<file path="config.mk">
export PLATFORM = ihp-sg13g2
export DESIGN_NAME = ibus_dbus_arbiter
export DESIGN_NICKNAME = d
export VERILOG_FILES = /design/src/rtl/ibus_dbus_arbiter_pkg.sv /design/src/rtl/ibus_dbus_arbiter.sv
export SDC_FILE = /design/constraint.sdc
export NUM_CORES = 1
export LEC_CHECK = 0
export BUFFER_PORTS_ARGS = -buffer_cell sg13g2_buf_2
export CAP_MARGIN = 20
export CORE_MARGIN = 24
export CORE_UTILIZATION = 43
export CTS_CLUSTER_DIAMETER = 40
export DETAILED_ROUTE_END_ITERATION = 12
export PLACE_DENSITY = 0.77
export SLEW_MARGIN = 20
export SYNTH_ARGS = -nofsm -noshare
export SYNTH_HDL_FRONTEND = slang
export SYNTH_SLANG_ARGS = --single-unit
</file>
<file path="constraint.sdc">
create_clock -name clk -period 1.7 [get_ports clk]
set_clock_uncertainty 0.15 [all_clocks]
set_input_delay 0.085 -clock clk [delete_from_list [all_inputs] [get_ports clk]]
set_output_delay 0.085 -clock clk [all_outputs]
set_load 0.005 [all_outputs]
</file>
<file path="src/rtl/ibus_dbus_arbiter_pkg.sv">
`default_nettype none
// ============================================================================
//  Module   : ibus_dbus_arbiter_pkg
//  Brief    : Shared memory-bus definitions: arbiter FSM states, grant owner
//             encoding and a counter-width helper.
//  Revision : 1.0 - initial release
// ============================================================================
package ibus_dbus_arbiter_pkg;

  // Arbiter FSM: idle, or one requester owns the shared memory port.
  typedef enum logic [1:0] {
    ST_IDLE     = 2'd0,
    ST_IF_BUSY  = 2'd1,
    ST_LSU_BUSY = 2'd2
  } arb_state_e;

  // Identity of the requester granted the shared port.
  typedef enum logic {
    OWN_IF  = 1'b0,
    OWN_LSU = 1'b1
  } arb_owner_e;

  // Width of a counter that must hold values 0 .. limit-1 (at least 1 bit).
  function automatic int cnt_width(input int limit);
    return (limit < 2) ? 1 : $clog2(limit);
  endfunction

endpackage
`default_nettype wire

</file>
<file path="src/rtl/ibus_dbus_arbiter.sv">
`default_nettype none
// ============================================================================
//  Module   : ibus_dbus_arbiter
//  Brief    : Round-robin arbiter sharing one memory port between the fetch
//             (IF) and load/store (LSU) buses, with flush-drop handling and
//             an acknowledge timeout.
//  Revision : 1.0 - initial release
// ============================================================================
module ibus_dbus_arbiter
  import ibus_dbus_arbiter_pkg::*;
#(
  parameter int ADDR_W  = 32,
  parameter int DATA_W  = 32,
  parameter int TIMEOUT = 255
) (
  input  logic                clk,
  input  logic                rst_n,
  input  logic                if_req_i,
  input  logic [ADDR_W-1:0]   if_addr_i,
  input  logic                if_kill_i,
  output logic [DATA_W-1:0]   if_rdata_o,
  output logic                if_ack_o,
  input  logic                lsu_req_i,
  input  logic                lsu_we_i,
  input  logic [DATA_W/8-1:0] lsu_sel_i,
  input  logic [ADDR_W-1:0]   lsu_addr_i,
  input  logic [DATA_W-1:0]   lsu_wdata_i,
  input  logic                lsu_flush_i,
  output logic [DATA_W-1:0]   lsu_rdata_o,
  output logic                lsu_ack_o,
  output logic                mem_req_o,
  output logic                mem_we_o,
  output logic [DATA_W/8-1:0] mem_sel_o,
  output logic [ADDR_W-1:0]   mem_addr_o,
  output logic [DATA_W-1:0]   mem_wdata_o,
  input  logic [DATA_W-1:0]   mem_rdata_i,
  input  logic                mem_ack_i,
  output logic                err_o
);

  localparam int SEL_W = DATA_W / 8;
  localparam int CNT_W = cnt_width(TIMEOUT);
  // Busy cycle index (0-based) in which an unacknowledged access times out.
  localparam logic [CNT_W-1:0] CNT_LAST = CNT_W'((TIMEOUT > 0) ? TIMEOUT - 1 : 0);

  arb_state_e         state_q, state_d;
  arb_owner_e         last_q, last_d;
  logic               mem_req_q, mem_req_d;
  logic               mem_we_q, mem_we_d;
  logic [SEL_W-1:0]   mem_sel_q, mem_sel_d;
  logic [ADDR_W-1:0]  mem_addr_q, mem_addr_d;
  logic [DATA_W-1:0]  mem_wdata_q, mem_wdata_d;
  logic               drop_q, drop_d;
  logic [CNT_W-1:0]   cnt_q, cnt_d;

  logic               w_busy, w_kill, w_timeout, w_done, w_ack;
  logic               w_if_ok, w_lsu_ok;
  arb_owner_e         w_pick;

  // State register: synchronous active-low reset abandons any transaction.
  always_ff @(posedge clk) begin
    if (!rst_n) begin
      state_q     <= ST_IDLE;
      last_q      <= OWN_IF;
      mem_req_q   <= 1'b0;
      mem_we_q    <= 1'b0;
      mem_sel_q   <= '0;
      mem_addr_q  <= '0;
      mem_wdata_q <= '0;
      drop_q      <= 1'b0;
      cnt_q       <= '0;
    end else begin
      state_q     <= state_d;
      last_q      <= last_d;
      mem_req_q   <= mem_req_d;
      mem_we_q    <= mem_we_d;
      mem_sel_q   <= mem_sel_d;
      mem_addr_q  <= mem_addr_d;
      mem_wdata_q <= mem_wdata_d;
      drop_q      <= drop_d;
      cnt_q       <= cnt_d;
    end
  end

  // Grant selection, completion/timeout detection and combinational acks.
  always_comb begin
    state_d     = state_q;
    last_d      = last_q;
    mem_req_d   = mem_req_q;
    mem_we_d    = mem_we_q;
    mem_sel_d   = mem_sel_q;
    mem_addr_d  = mem_addr_q;
    mem_wdata_d = mem_wdata_q;
    drop_d      = drop_q;
    cnt_d       = cnt_q;

    w_busy    = (state_q != ST_IDLE);
    // Only the flush of the current owner matters while busy.
    w_kill    = (state_q == ST_IF_BUSY) ? if_kill_i : lsu_flush_i;
    // A real ack in the last allowed cycle wins over the timeout.
    w_timeout = w_busy && !mem_ack_i && (TIMEOUT > 0) && (cnt_q == CNT_LAST);
    w_done    = w_busy && (mem_ack_i || w_timeout);
    w_ack     = w_done && !drop_q && !w_kill;

    if_ack_o    = w_ack && (state_q == ST_IF_BUSY);
    lsu_ack_o   = w_ack && (state_q == ST_LSU_BUSY);
    // Timed-out completions return zero data; idle outputs never leak data.
    if_rdata_o  = (if_ack_o && mem_ack_i) ? mem_rdata_i : '0;
    lsu_rdata_o = (lsu_ack_o && mem_ack_i) ? mem_rdata_i : '0;
    err_o       = w_timeout;

    w_if_ok  = if_req_i && !if_kill_i;
    w_lsu_ok = lsu_req_i && !lsu_flush_i;
    if (w_if_ok && w_lsu_ok) begin
      w_pick = (last_q == OWN_IF) ? OWN_LSU : OWN_IF;
    end else if (w_lsu_ok) begin
      w_pick = OWN_LSU;
    end else begin
      w_pick = OWN_IF;
    end

    case (state_q)
      ST_IDLE: begin
        if (w_if_ok || w_lsu_ok) begin
          last_d    = w_pick;
          mem_req_d = 1'b1;
          drop_d    = 1'b0;
          cnt_d     = '0;
          if (w_pick == OWN_IF) begin
            state_d     = ST_IF_BUSY;
            mem_we_d    = 1'b0;
            mem_sel_d   = '1;
            mem_addr_d  = if_addr_i;
            mem_wdata_d = '0;
          end else begin
            state_d     = ST_LSU_BUSY;
            mem_we_d    = lsu_we_i;
            mem_sel_d   = lsu_sel_i;
            mem_addr_d  = lsu_addr_i;
            mem_wdata_d = lsu_wdata_i;
          end
        end
      end
      ST_IF_BUSY, ST_LSU_BUSY: begin
        if (w_done) begin
          state_d   = ST_IDLE;
          mem_req_d = 1'b0;
        end else begin
          cnt_d  = cnt_q + CNT_W'(1);
          // The memory access still runs to completion; only the ack is lost.
          drop_d = drop_q | w_kill;
        end
      end
      default: begin
        state_d   = ST_IDLE;
        mem_req_d = 1'b0;
      end
    endcase
  end

  assign mem_req_o   = mem_req_q;
  assign mem_we_o    = mem_we_q;
  assign mem_sel_o   = mem_sel_q;
  assign mem_addr_o  = mem_addr_q;
  assign mem_wdata_o = mem_wdata_q;

endmodule
`default_nettype wire

</file>
==> impl_metrics.toml, run 1 <==
[status]
status = "complete, but fails checks"
violations = "max-fanout violations"

[sta]
hold_viol_final = 0
fin_crit_sh = 0.968
max_freq_mhz = 608
setup-violations-final = 0
worst_pin_slew_ns = 0.456
fin_hold_ws_ns = 0.0488
drv_fanout = 1
finalCriticalPeriod_ns = 1.64
relSlewSlack = 0.818
slew_violations = 0

[floorplanning]
initial_utilization = 0.445
nWellTaps = 0
die_w_um = 185
dieArea_um2 = 34200
ioPinCount = 277
std_cell_rows = 35
core_um2 = 18100
die_h_um = 185

[logic_synthesis]
synth_flop_cell = "dfrbpq_1"
synth_cell_types = 34
netlist_instances = 493
yosysWarnings = 1
ys_seq_area_frac = 0.499
synth_seq_cells = 82
avgSynthCellArea_um2 = 16.3
synth_area_um2 = 8050

[cts]
clk_latency_ns = 0.33
cts_tree = "done"
htree_levels = 4
clk_pin_slew_ns = 0.04
clockBufferDepth = 2
numCtsBuffers = 17
cts_sinks = 82
cts-root-buf = "buf_4"

[finish]
multi_input_area_um2 = 3410
drive_above_1_share = 0.320
nNetsFinal = 1145
syn_to_final_growth_pct = 67.9
seq_area_um2 = 4020
antennaDiodeCount = 0
final_common_cell = "buf_2"
fillers = 769
fin_area_um2 = 13500
fin_cells = 1017
mostFrequentLayoutCells = "buf_2, dlygate4sd3_1, tiehi"

[critical_path]
arrival_ns = 1.69
crit_path_start_kind = "primary input"
endpoint_kind = "register"
worst_path_largest_cell_delay_ns = 0.41
critPathTopFamily = "buffers and inverters"
required_ns = 1.75
worst-path-max-fanout = 8
path_class = "primary input to register"
crit_chain = "dlygate4sd3_1 > buf_2 > nand3b_1 > buf_1 > nand2_2 > buf_2 > a21oi_1 > dlygate4sd3_1 > a21oi_1"
critPathBufInv = 5
crit_slowest_cell = "dlygate4sd3_1"

[grt]
grt_max_degree = 17
grt_pass1_wl_um = 40800
globalRouteTotalUtil = 0.108
grt_pass1_vias = 5348
antenna_found_initial = 0
grt_remaining_overflow = 0

[placement]
hpwlAfterDp_um = 21400
place_congestion = 0.679
dp_cells = 866
placed_area_um2 = 11100
io_buffers = 276

[power_and_ir_drop]
leakagePower_nw = 413
peakVddDrop_v = 0.00665
power_density_nw_per_um2 = 359

[drt]
vias_per_cell = 5.47
remaining_drc_errors = 0
wl_um = 28600
wl_per_cell_um = 28.1
drtPass1Iterations = 5
drt_iter0_markers = 449
vias = 5559
ant_nets = 0

[hold_path]
hold_path.class = "primary input to register"

[flow_run]
maxCapViolCount = 0
-- cells by family (layout without fill, tap and decap cells) --
group                  Yosys count  count (layout)  share of synthesized area
AO/OA/AOI/OAI                  162             162                      0.194
XOR/XNOR                         2               2                    0.00361
buffers and inverters           62             505                     0.0811
flip-flops                      82              82                      0.499
multiplexers                     1               1                    0.00225
other                            1              82                   0.000901
AND/OR/NAND/NOR                183             183                      0.219
-- worst paths after layout --
kind / start / end / slack [ns] / depth (start not counted)
min reg2reg: cnt_q[6]$_SDFFE_PN0P_ / cnt_q[6]$_SDFFE_PN0P_ / 0.14 / 2
max: if_kill_i / mem_addr_o[13]$_SDFFE_PN0P_ / 0.06 / 9
min: lsu_req_i / mem_addr_o[31]$_SDFFE_PN0P_ / 0.05 / 5
max reg2reg: last_q$_SDFFE_PN0P_ / mem_addr_o[13]$_SDFFE_PN0P_ / 0.10 / 7
-- registers in the layout (all words and copies together) (netlist names) --
| name | cells |
|---|---|
| mem_addr_o | 32 |
| mem_wdata_o | 32 |
| cnt_q | 8 |
| mem_sel_o | 4 |
| state_q | 2 |
| drop_q | 1 |
| last_q | 1 |
| mem_req_o | 1 |
| mem_we_o | 1 |
-- worst register-to-register path: cells and delay by family (launching register included) --
family	cells	stage delay [ns]
buffers and inverters	3	0.67
AND/OR/NAND/NOR	2	0.25
flip-flops	1	0.20
AO/OA/AOI/OAI	2	0.20
-- layer usage --
| layer | global-route usage | routed length, µm |
|---|---|---|
| Metal2 | 0.301 | 15600 |
| Metal3 | 0.148 | 11400 |
| Metal4 | 0.00106 | 1590 |
| Metal5 | 0 | 0 |
-- synthesized netlist by cell type, types with 2 or more instances --
| master | n | area [µm²] |
|---|---|---|
| nor4_1 | 7 | 76.2 |
| buf_2 | 15 | 136 |
| nand2_1 | 13 | 94.3 |
| nor2_2 | 2 | 21.8 |
| nor3_1 | 2 | 18.1 |
| and3_1 | 33 | 419 |
| nor2_1 | 34 | 247 |
| o21ai_1 | 42 | 381 |
| dfrbpq_1 | 82 | 4020 |
| nand3b_1 | 3 | 38.1 |
| a221oi_1 | 5 | 72.6 |
| nor2b_1 | 3 | 27.2 |
| nand3_1 | 6 | 54.4 |
| and2_1 | 65 | 590 |
| nand2b_1 | 4 | 36.3 |
| a21oi_1 | 80 | 726 |
| inv_1 | 12 | 65.3 |
| buf_8 | 9 | 212 |
| buf_4 | 7 | 102 |
| nand4_1 | 3 | 32.7 |
| buf_1 | 19 | 138 |
| or2_1 | 3 | 27.2 |
| a22oi_1 | 33 | 358 |
-- layout make-up --
| class | count | share of cell area |
|---|---|---|
| sequential | 82 | 0.297 |
| clock buffer | 17 | 0.0290 |
| timing repair buffer | 462 | 0.367 |
| tie | 82 | 0.0440 |
| clock inverter | 14 | 0.00564 |
| inverter | 12 | 0.00483 |
| multi-input combinational | 348 | 0.252 |
-- power by group --
part / switching (mW) / total (mW) / internal, mW
clock: 0.530 / 1.26 / 0.734
combinational: 0.339 / 0.771 / 0.432
sequential: 0.0506 / 2.82 / 2.77
-- per-stage QoR --
stage | utilization | power (mW) | TNS, ns | worst slack [ns]
2_1_floorplan | - | 3.09 | 0 | 0.511
3_3_place_gp | 0.612 | 3.38 | 0 | 0.310
3_5_place_dp | 0.613 | 3.40 | 0 | 0.237
4_1_cts | 0.741 | 4.85 | 0 | 0.0193
5_1_grt | 0.747 | 5.03 | -0.0225 | -0.0122
6_report | 0.747 | 4.85 | 0 | 0.0551
-- repair_timing --
item	CTS	global route
setup buffers	2	6
gates cloned	0	0
pin swaps	1	2
endpoints found under the setup margin	38	82
endpoints found under the hold margin	82	0
hold buffers	112	0
gates resized for setup	2	15
Power figures use the tool's default switching activity.
==> run 2: changes to the inputs <==
==> constraint.sdc (replaced) <==
create_clock -name clk -period 1.7 [get_ports clk]
set_clock_uncertainty 0.15 [all_clocks]
set_input_delay 0.255 -clock clk [delete_from_list [all_inputs] [get_ports clk]]
set_output_delay 0.255 -clock clk [all_outputs]
set_load 0.005 [all_outputs]
==> impl_metrics.toml, run 2 (synthesis results as in run 1) <==
[grt]
globalRouteTotalUtil = 0.102
grt_max_degree = 17
grt_pass1_wl_um = 38800
grt_pass1_vias = 5211
grt_remaining_overflow = 0
antenna_found_initial = 0

[sta]
setup-violations-final = 0
drv_fanout = 1
worst_pin_slew_ns = 0.279
hold_viol_final = 0
setup-tns-final_ns = 0
max_freq_mhz = 611
finalCriticalPeriod_ns = 1.64
fin_crit_sh = 0.963
relSlewSlack = 0.889
slew_violations = 0
rsz0062_at_grt = "yes"

[drt]
drt_iter0_markers = 370
wl_per_cell_um = 28.1
drtPass1Iterations = 5
vias_per_cell = 5.46
remaining_drc_errors = 0
metal2_length_um = 15000
wl_um = 27300
vias = 5299
metal4_length_um = 1110
ant_nets = 0
wl_metal3_um = 11200

[critical_path]
critPathTopFamily = "simple AND/OR/NAND/NOR gates"
worst-path-max-fanout = 4
endpoint_kind = "output pin"
crit_slowest_cell = "dfrbpq_2"
crit_chain = "nand4_1 > buf_1 > or4_1 > nor3_2 > buf_2"
worst_path_largest_cell_delay_ns = 0.20
crit_path_start_kind = "register"
path_class = "register to output pin"
critPathBufInv = 2
arrival_ns = 1.23
required_ns = 1.29

[floorplanning]
core_um2 = 18100
die_w_um = 185
ioPinCount = 277
initial_utilization = 0.445
die_h_um = 185
nWellTaps = 0
dieArea_um2 = 34200
std_cell_rows = 35

[cts]
cts_sinks = 82
numCtsBuffers = 17
cts_tree = "done"
clockBufferDepth = 2
htree_levels = 4
cts-root-buf = "buf_4"
clk_latency_ns = 0.33
clk_pin_slew_ns = 0.04

[placement]
io_buffers = 276
hpwlAfterDp_um = 21600
dp_cells = 867
place_congestion = 0.673

[finish]
final_common_cell = "buf_2"
fillers = 885
nNetsFinal = 1099
mostFrequentLayoutCells = "buf_2, tiehi, a21oi_1"
drive_above_1_share = 0.338
fin_cells = 971
syn_to_final_growth_pct = 57.7
antennaDiodeCount = 0

[power_and_ir_drop]
power_density_nw_per_um2 = 374
peakVddDrop_v = 0.00876
leakagePower_nw = 431

[status]
status = "complete, but fails checks"
violations = "max-fanout violations"

[flow_run]
maxCapViolCount = 0

[hold_path]
hold_path.class = "primary input to register"
==> run 2: repair_timing <==
| action | CTS | global route |
|---|---|---|
| setup endpoints to repair | 57 | 56 |
| pin swaps | 3 | 5 |
| gates resized for setup | 14 | 12 |
| setup buffers | 4 | 10 |
| hold buffers | 54 | 5 |
| endpoints found under the hold margin | 54 | 5 |
==> run 2: power by group <==
part / total (mW) / switching (mW) / internal (mW)
clock network: 1.28 / 0.543 / 0.734
logic: 0.655 / 0.321 / 0.333
registers: 2.82 / 0.0486 / 2.77
==> run 2: final timing paths <==
kind / start / depth (start not counted) / slack (ns) / end
hold reg to reg: cnt_q[6]$_SDFFE_PN0P_ / 2 / 0.17 / cnt_q[6]$_SDFFE_PN0P_
hold / removal: if_addr_i[20] / 3 / 0.002 / mem_addr_o[20]$_SDFFE_PN0P_
setup reg to reg: state_q[0]$_SDFFE_PN0P_ / 7 / 0.20 / mem_wdata_o[21]$_SDFFE_PN0P_
setup / recovery: cnt_q[4]$_SDFFE_PN0P_ / 5 / 0.06 / err_o
==> run 2: layout make-up <==
| cell class | instances | area (µm²) | area share |
|---|---|---|---|
| multi-input combinational | 348 | 3430 | 0.270 |
| inverter | 12 | 67.1 | 0.00529 |
| clock buffer | 17 | 392 | 0.0309 |
| tie | 82 | 595 | 0.0469 |
| timing repair buffer | 416 | 4110 | 0.323 |
| sequential | 82 | 4030 | 0.318 |
| clock inverter | 14 | 76.2 | 0.00600 |
==> run 2: per-layer routing <==
metal,track usage,share of wire,vias to the layer above
Metal1,-,-,2655
Metal2,0.273,0.55,2473
Metal3,0.145,0.41,171
Metal4,0.00411,0.041,0
Metal5,0,0,-
==> run 2: stage by stage <==
| stage | instance area (µm²) | power (mW) | hold WS (ns) | setup WS (ns) | utilization |
|---|---|---|---|---|---|
| finish | 12700 | 4.75 | 0.00210 | 0.0622 | 0.701 |
| global route | 12700 | 4.92 | 0.00262 | -0.0356 | 0.701 |
| CTS | 12500 | 4.74 | 0.000263 | 0.00859 | 0.691 |
| detailed placement | 11100 | 3.39 | 0.151 | 0.106 | 0.612 |
| global placement | 11100 | 3.37 | 0.130 | 0.0970 | 0.612 |
| floorplan | 8640 | 3.09 | 0.117 | 0.351 | - |
==> run 2: worst reg2reg max path, stage delays in order (launching register included) <==
cell	delay [ns]
dfrbpq_2	0.21
buf_1	0.14
nor2_2	0.17
and3_1	0.23
buf_8	0.12
buf_1	0.17
a22oi_1	0.12
nor2_1	0.07
==> run 3: changes to the inputs <==
CELL_PAD_IN_SITES_DETAIL_PLACEMENT = 2   (was unset)
CELL_PAD_IN_SITES_GLOBAL_PLACEMENT = 2   (was unset)
CORE_UTILIZATION = 27   (was 43)
PLACE_DENSITY = unset   (was 0.77)
PLACE_DENSITY_LB_ADDON = 0.1   (was unset)
==> impl_metrics.toml, run 3 (synthesis results as in run 1) <==
[status]
status = "complete, but fails checks"
violations = "max-fanout violations"

[critical_path]
endpoint_kind = "output pin"
rr_worst_depth = 7
worst-path-max-fanout = 5
path_class = "register to output pin"
regToRegStartpoint = "state_q[1]$_SDFFE_PN0P_"
crit_slowest_cell = "dfrbpq_2"
crit_chain = "buf_1 > buf_1 > or2_1 > a21oi_2 > nor4_2 > buf_2"
worst_path_largest_cell_delay_ns = 0.20
critPathTopFamily = "buffers and inverters"
r2r-end = "mem_wdata_o[12]$_SDFFE_PN0P_"
critPathBufInv = 3
crit_path_start_kind = "register"
crit_top_cell = "buf_1"
required_ns = 1.29
reg2reg_slack_ns = 0.17
arrival_ns = 1.23

[floorplanning]
core_um2 = 29300
die_w_um = 221
initial_utilization = 0.275
dieArea_um2 = 48700
nWellTaps = 0
die_h_um = 221
std_cell_rows = 45
ioPinCount = 277

[power_and_ir_drop]
peakVddDrop_v = 0.00761
leakagePower_nw = 1100
power.total_mw = 5.55
power_density_nw_per_um2 = 434

[cts]
clockBufferDepth = 2
cts_sinks = 82
cts-root-buf = "buf_8"
clk_latency_ns = 0.29
clk_pin_slew_ns = 0.03
numCtsBuffers = 17
cts_tree = "done"
htree_levels = 4

[drt]
drtPass1Iterations = 4
vias = 4909
remaining_drc_errors = 0
wl_um = 31000
wl_per_cell_um = 32.5
vias_per_cell = 5.15
ant_nets = 0
drt_iter0_markers = 218

[placement]
place_congestion = 0.636
hpwlAfterDp_um = 25500
io_buffers = 276
dpl_worst_slack_ns = 0.0632
placed_area_um2 = 11200
dp_cells = 873

[sta]
hold_viol_final = 0
finalCriticalPeriod_ns = 1.63
max_freq_mhz = 613
fin_crit_sh = 0.960
relSlewSlack = 0.884
setup-violations-final = 0
worst_pin_slew_ns = 0.290
fin_hold_ws_ns = 0.00958
rsz0062_at_grt = "yes"
slew_violations = 0
drv_fanout = 1
setup-tns-final_ns = 0
worst_slack_ns = 0.0682

[grt]
grt_max_degree = 17
metal2_usage = 0.206
grt_pass1_wl_um = 44000
globalRouteTotalUtil = 0.0825
metal3_usage = 0.132
antenna_found_initial = 0
grt_pass1_vias = 5457
grt_remaining_overflow = 0
use_metal4 = 0
grt-busiest-layer = "Metal2"

[finish]
nNetsFinal = 1082
fillers = 1988
syn_to_final_growth_pct = 58.8
drive_above_1_share = 0.349
final_util = 0.436
fin_cells = 954
final_common_cell = "buf_2"
fin_area_um2 = 12800
antennaDiodeCount = 0
mostFrequentLayoutCells = "buf_2, tiehi, a21oi_1, dfrbpq_1, buf_1"

[hold_path]
min_from = "lsu_wdata_i[11]"
hold_end = "mem_wdata_o[11]$_SDFFE_PN0P_"
holdPathStages = 3
hold_path.class = "primary input to register"

[flow_run]
maxCapViolCount = 0
run 3: cell count changes in the layout (fill, tap and decap cells not counted), sizes merged:
cell / previous run / this run
dlygate4sd3: 59 / 34
buf: 374 / 382
run 3: routing by layer:
metal	vias up	routed length, µm
Metal1	2627	-
Metal2	2222	16500
Metal3	60	14200
Metal4	0	301
Metal5	-	0
run 3: worst max path at each step:
stage	from	depth (start not counted)	to	slack [ns]
global route	state_q[1]$_SDFFE_PN0P_	7	if_rdata_o[16]	-0.01
CTS	cnt_q[4]$_SDFFE_PN0P_	5	if_ack_o	-0.006
floorplan	mem_ack_i	5	if_rdata_o[10]	0.35
global placement	lsu_flush_i	7	lsu_rdata_o[19]	0.1
finish	state_q[0]$_SDFFE_PN0P_	6	if_ack_o	0.07
detailed placement	mem_ack_i	7	if_rdata_o[16]	0.06
run 3: cell type report:
cell class / count / area [µm²] / area share
Sequential cell: 82 / 4020 / 0.315
Timing Repair Buffer: 399 / 3840 / 0.301
Multi-Input combinational cell: 348 / 3430 / 0.268
Clock buffer: 17 / 749 / 0.0586
Tie cell: 82 / 595 / 0.0466
Clock inverter: 14 / 76.2 / 0.00596
Inverter: 12 / 67.1 / 0.00525
run 3: worst reg2reg max path: stages, from the launching register on:
cell and delay (ns):
dfrbpq_2 0.19, buf_1 0.14, nor2_2 0.18, and3_1 0.28, buf_8 0.14, buf_1 0.16
a22oi_1 0.10, nor2_1 0.08
run 3: what timing repair did:
| item | 4_1_cts | 5_1_grt |
|---|---|---|
| setup buffers | 6 | 11 |
| gates resized for setup | 8 | 17 |
| hold endpoints to repair | 34 | 0 |
| pin swaps | 5 | 7 |
| hold buffers | 34 | 0 |
| endpoints found under the setup margin | 59 | 56 |
run 3: where the power goes:
part	total, mW	switching [mW]	internal, mW
Combinational	0.642	0.330	0.312
Clock	2.09	0.658	1.43
Sequential	2.82	0.0482	2.77
Total	5.55	1.04	4.52
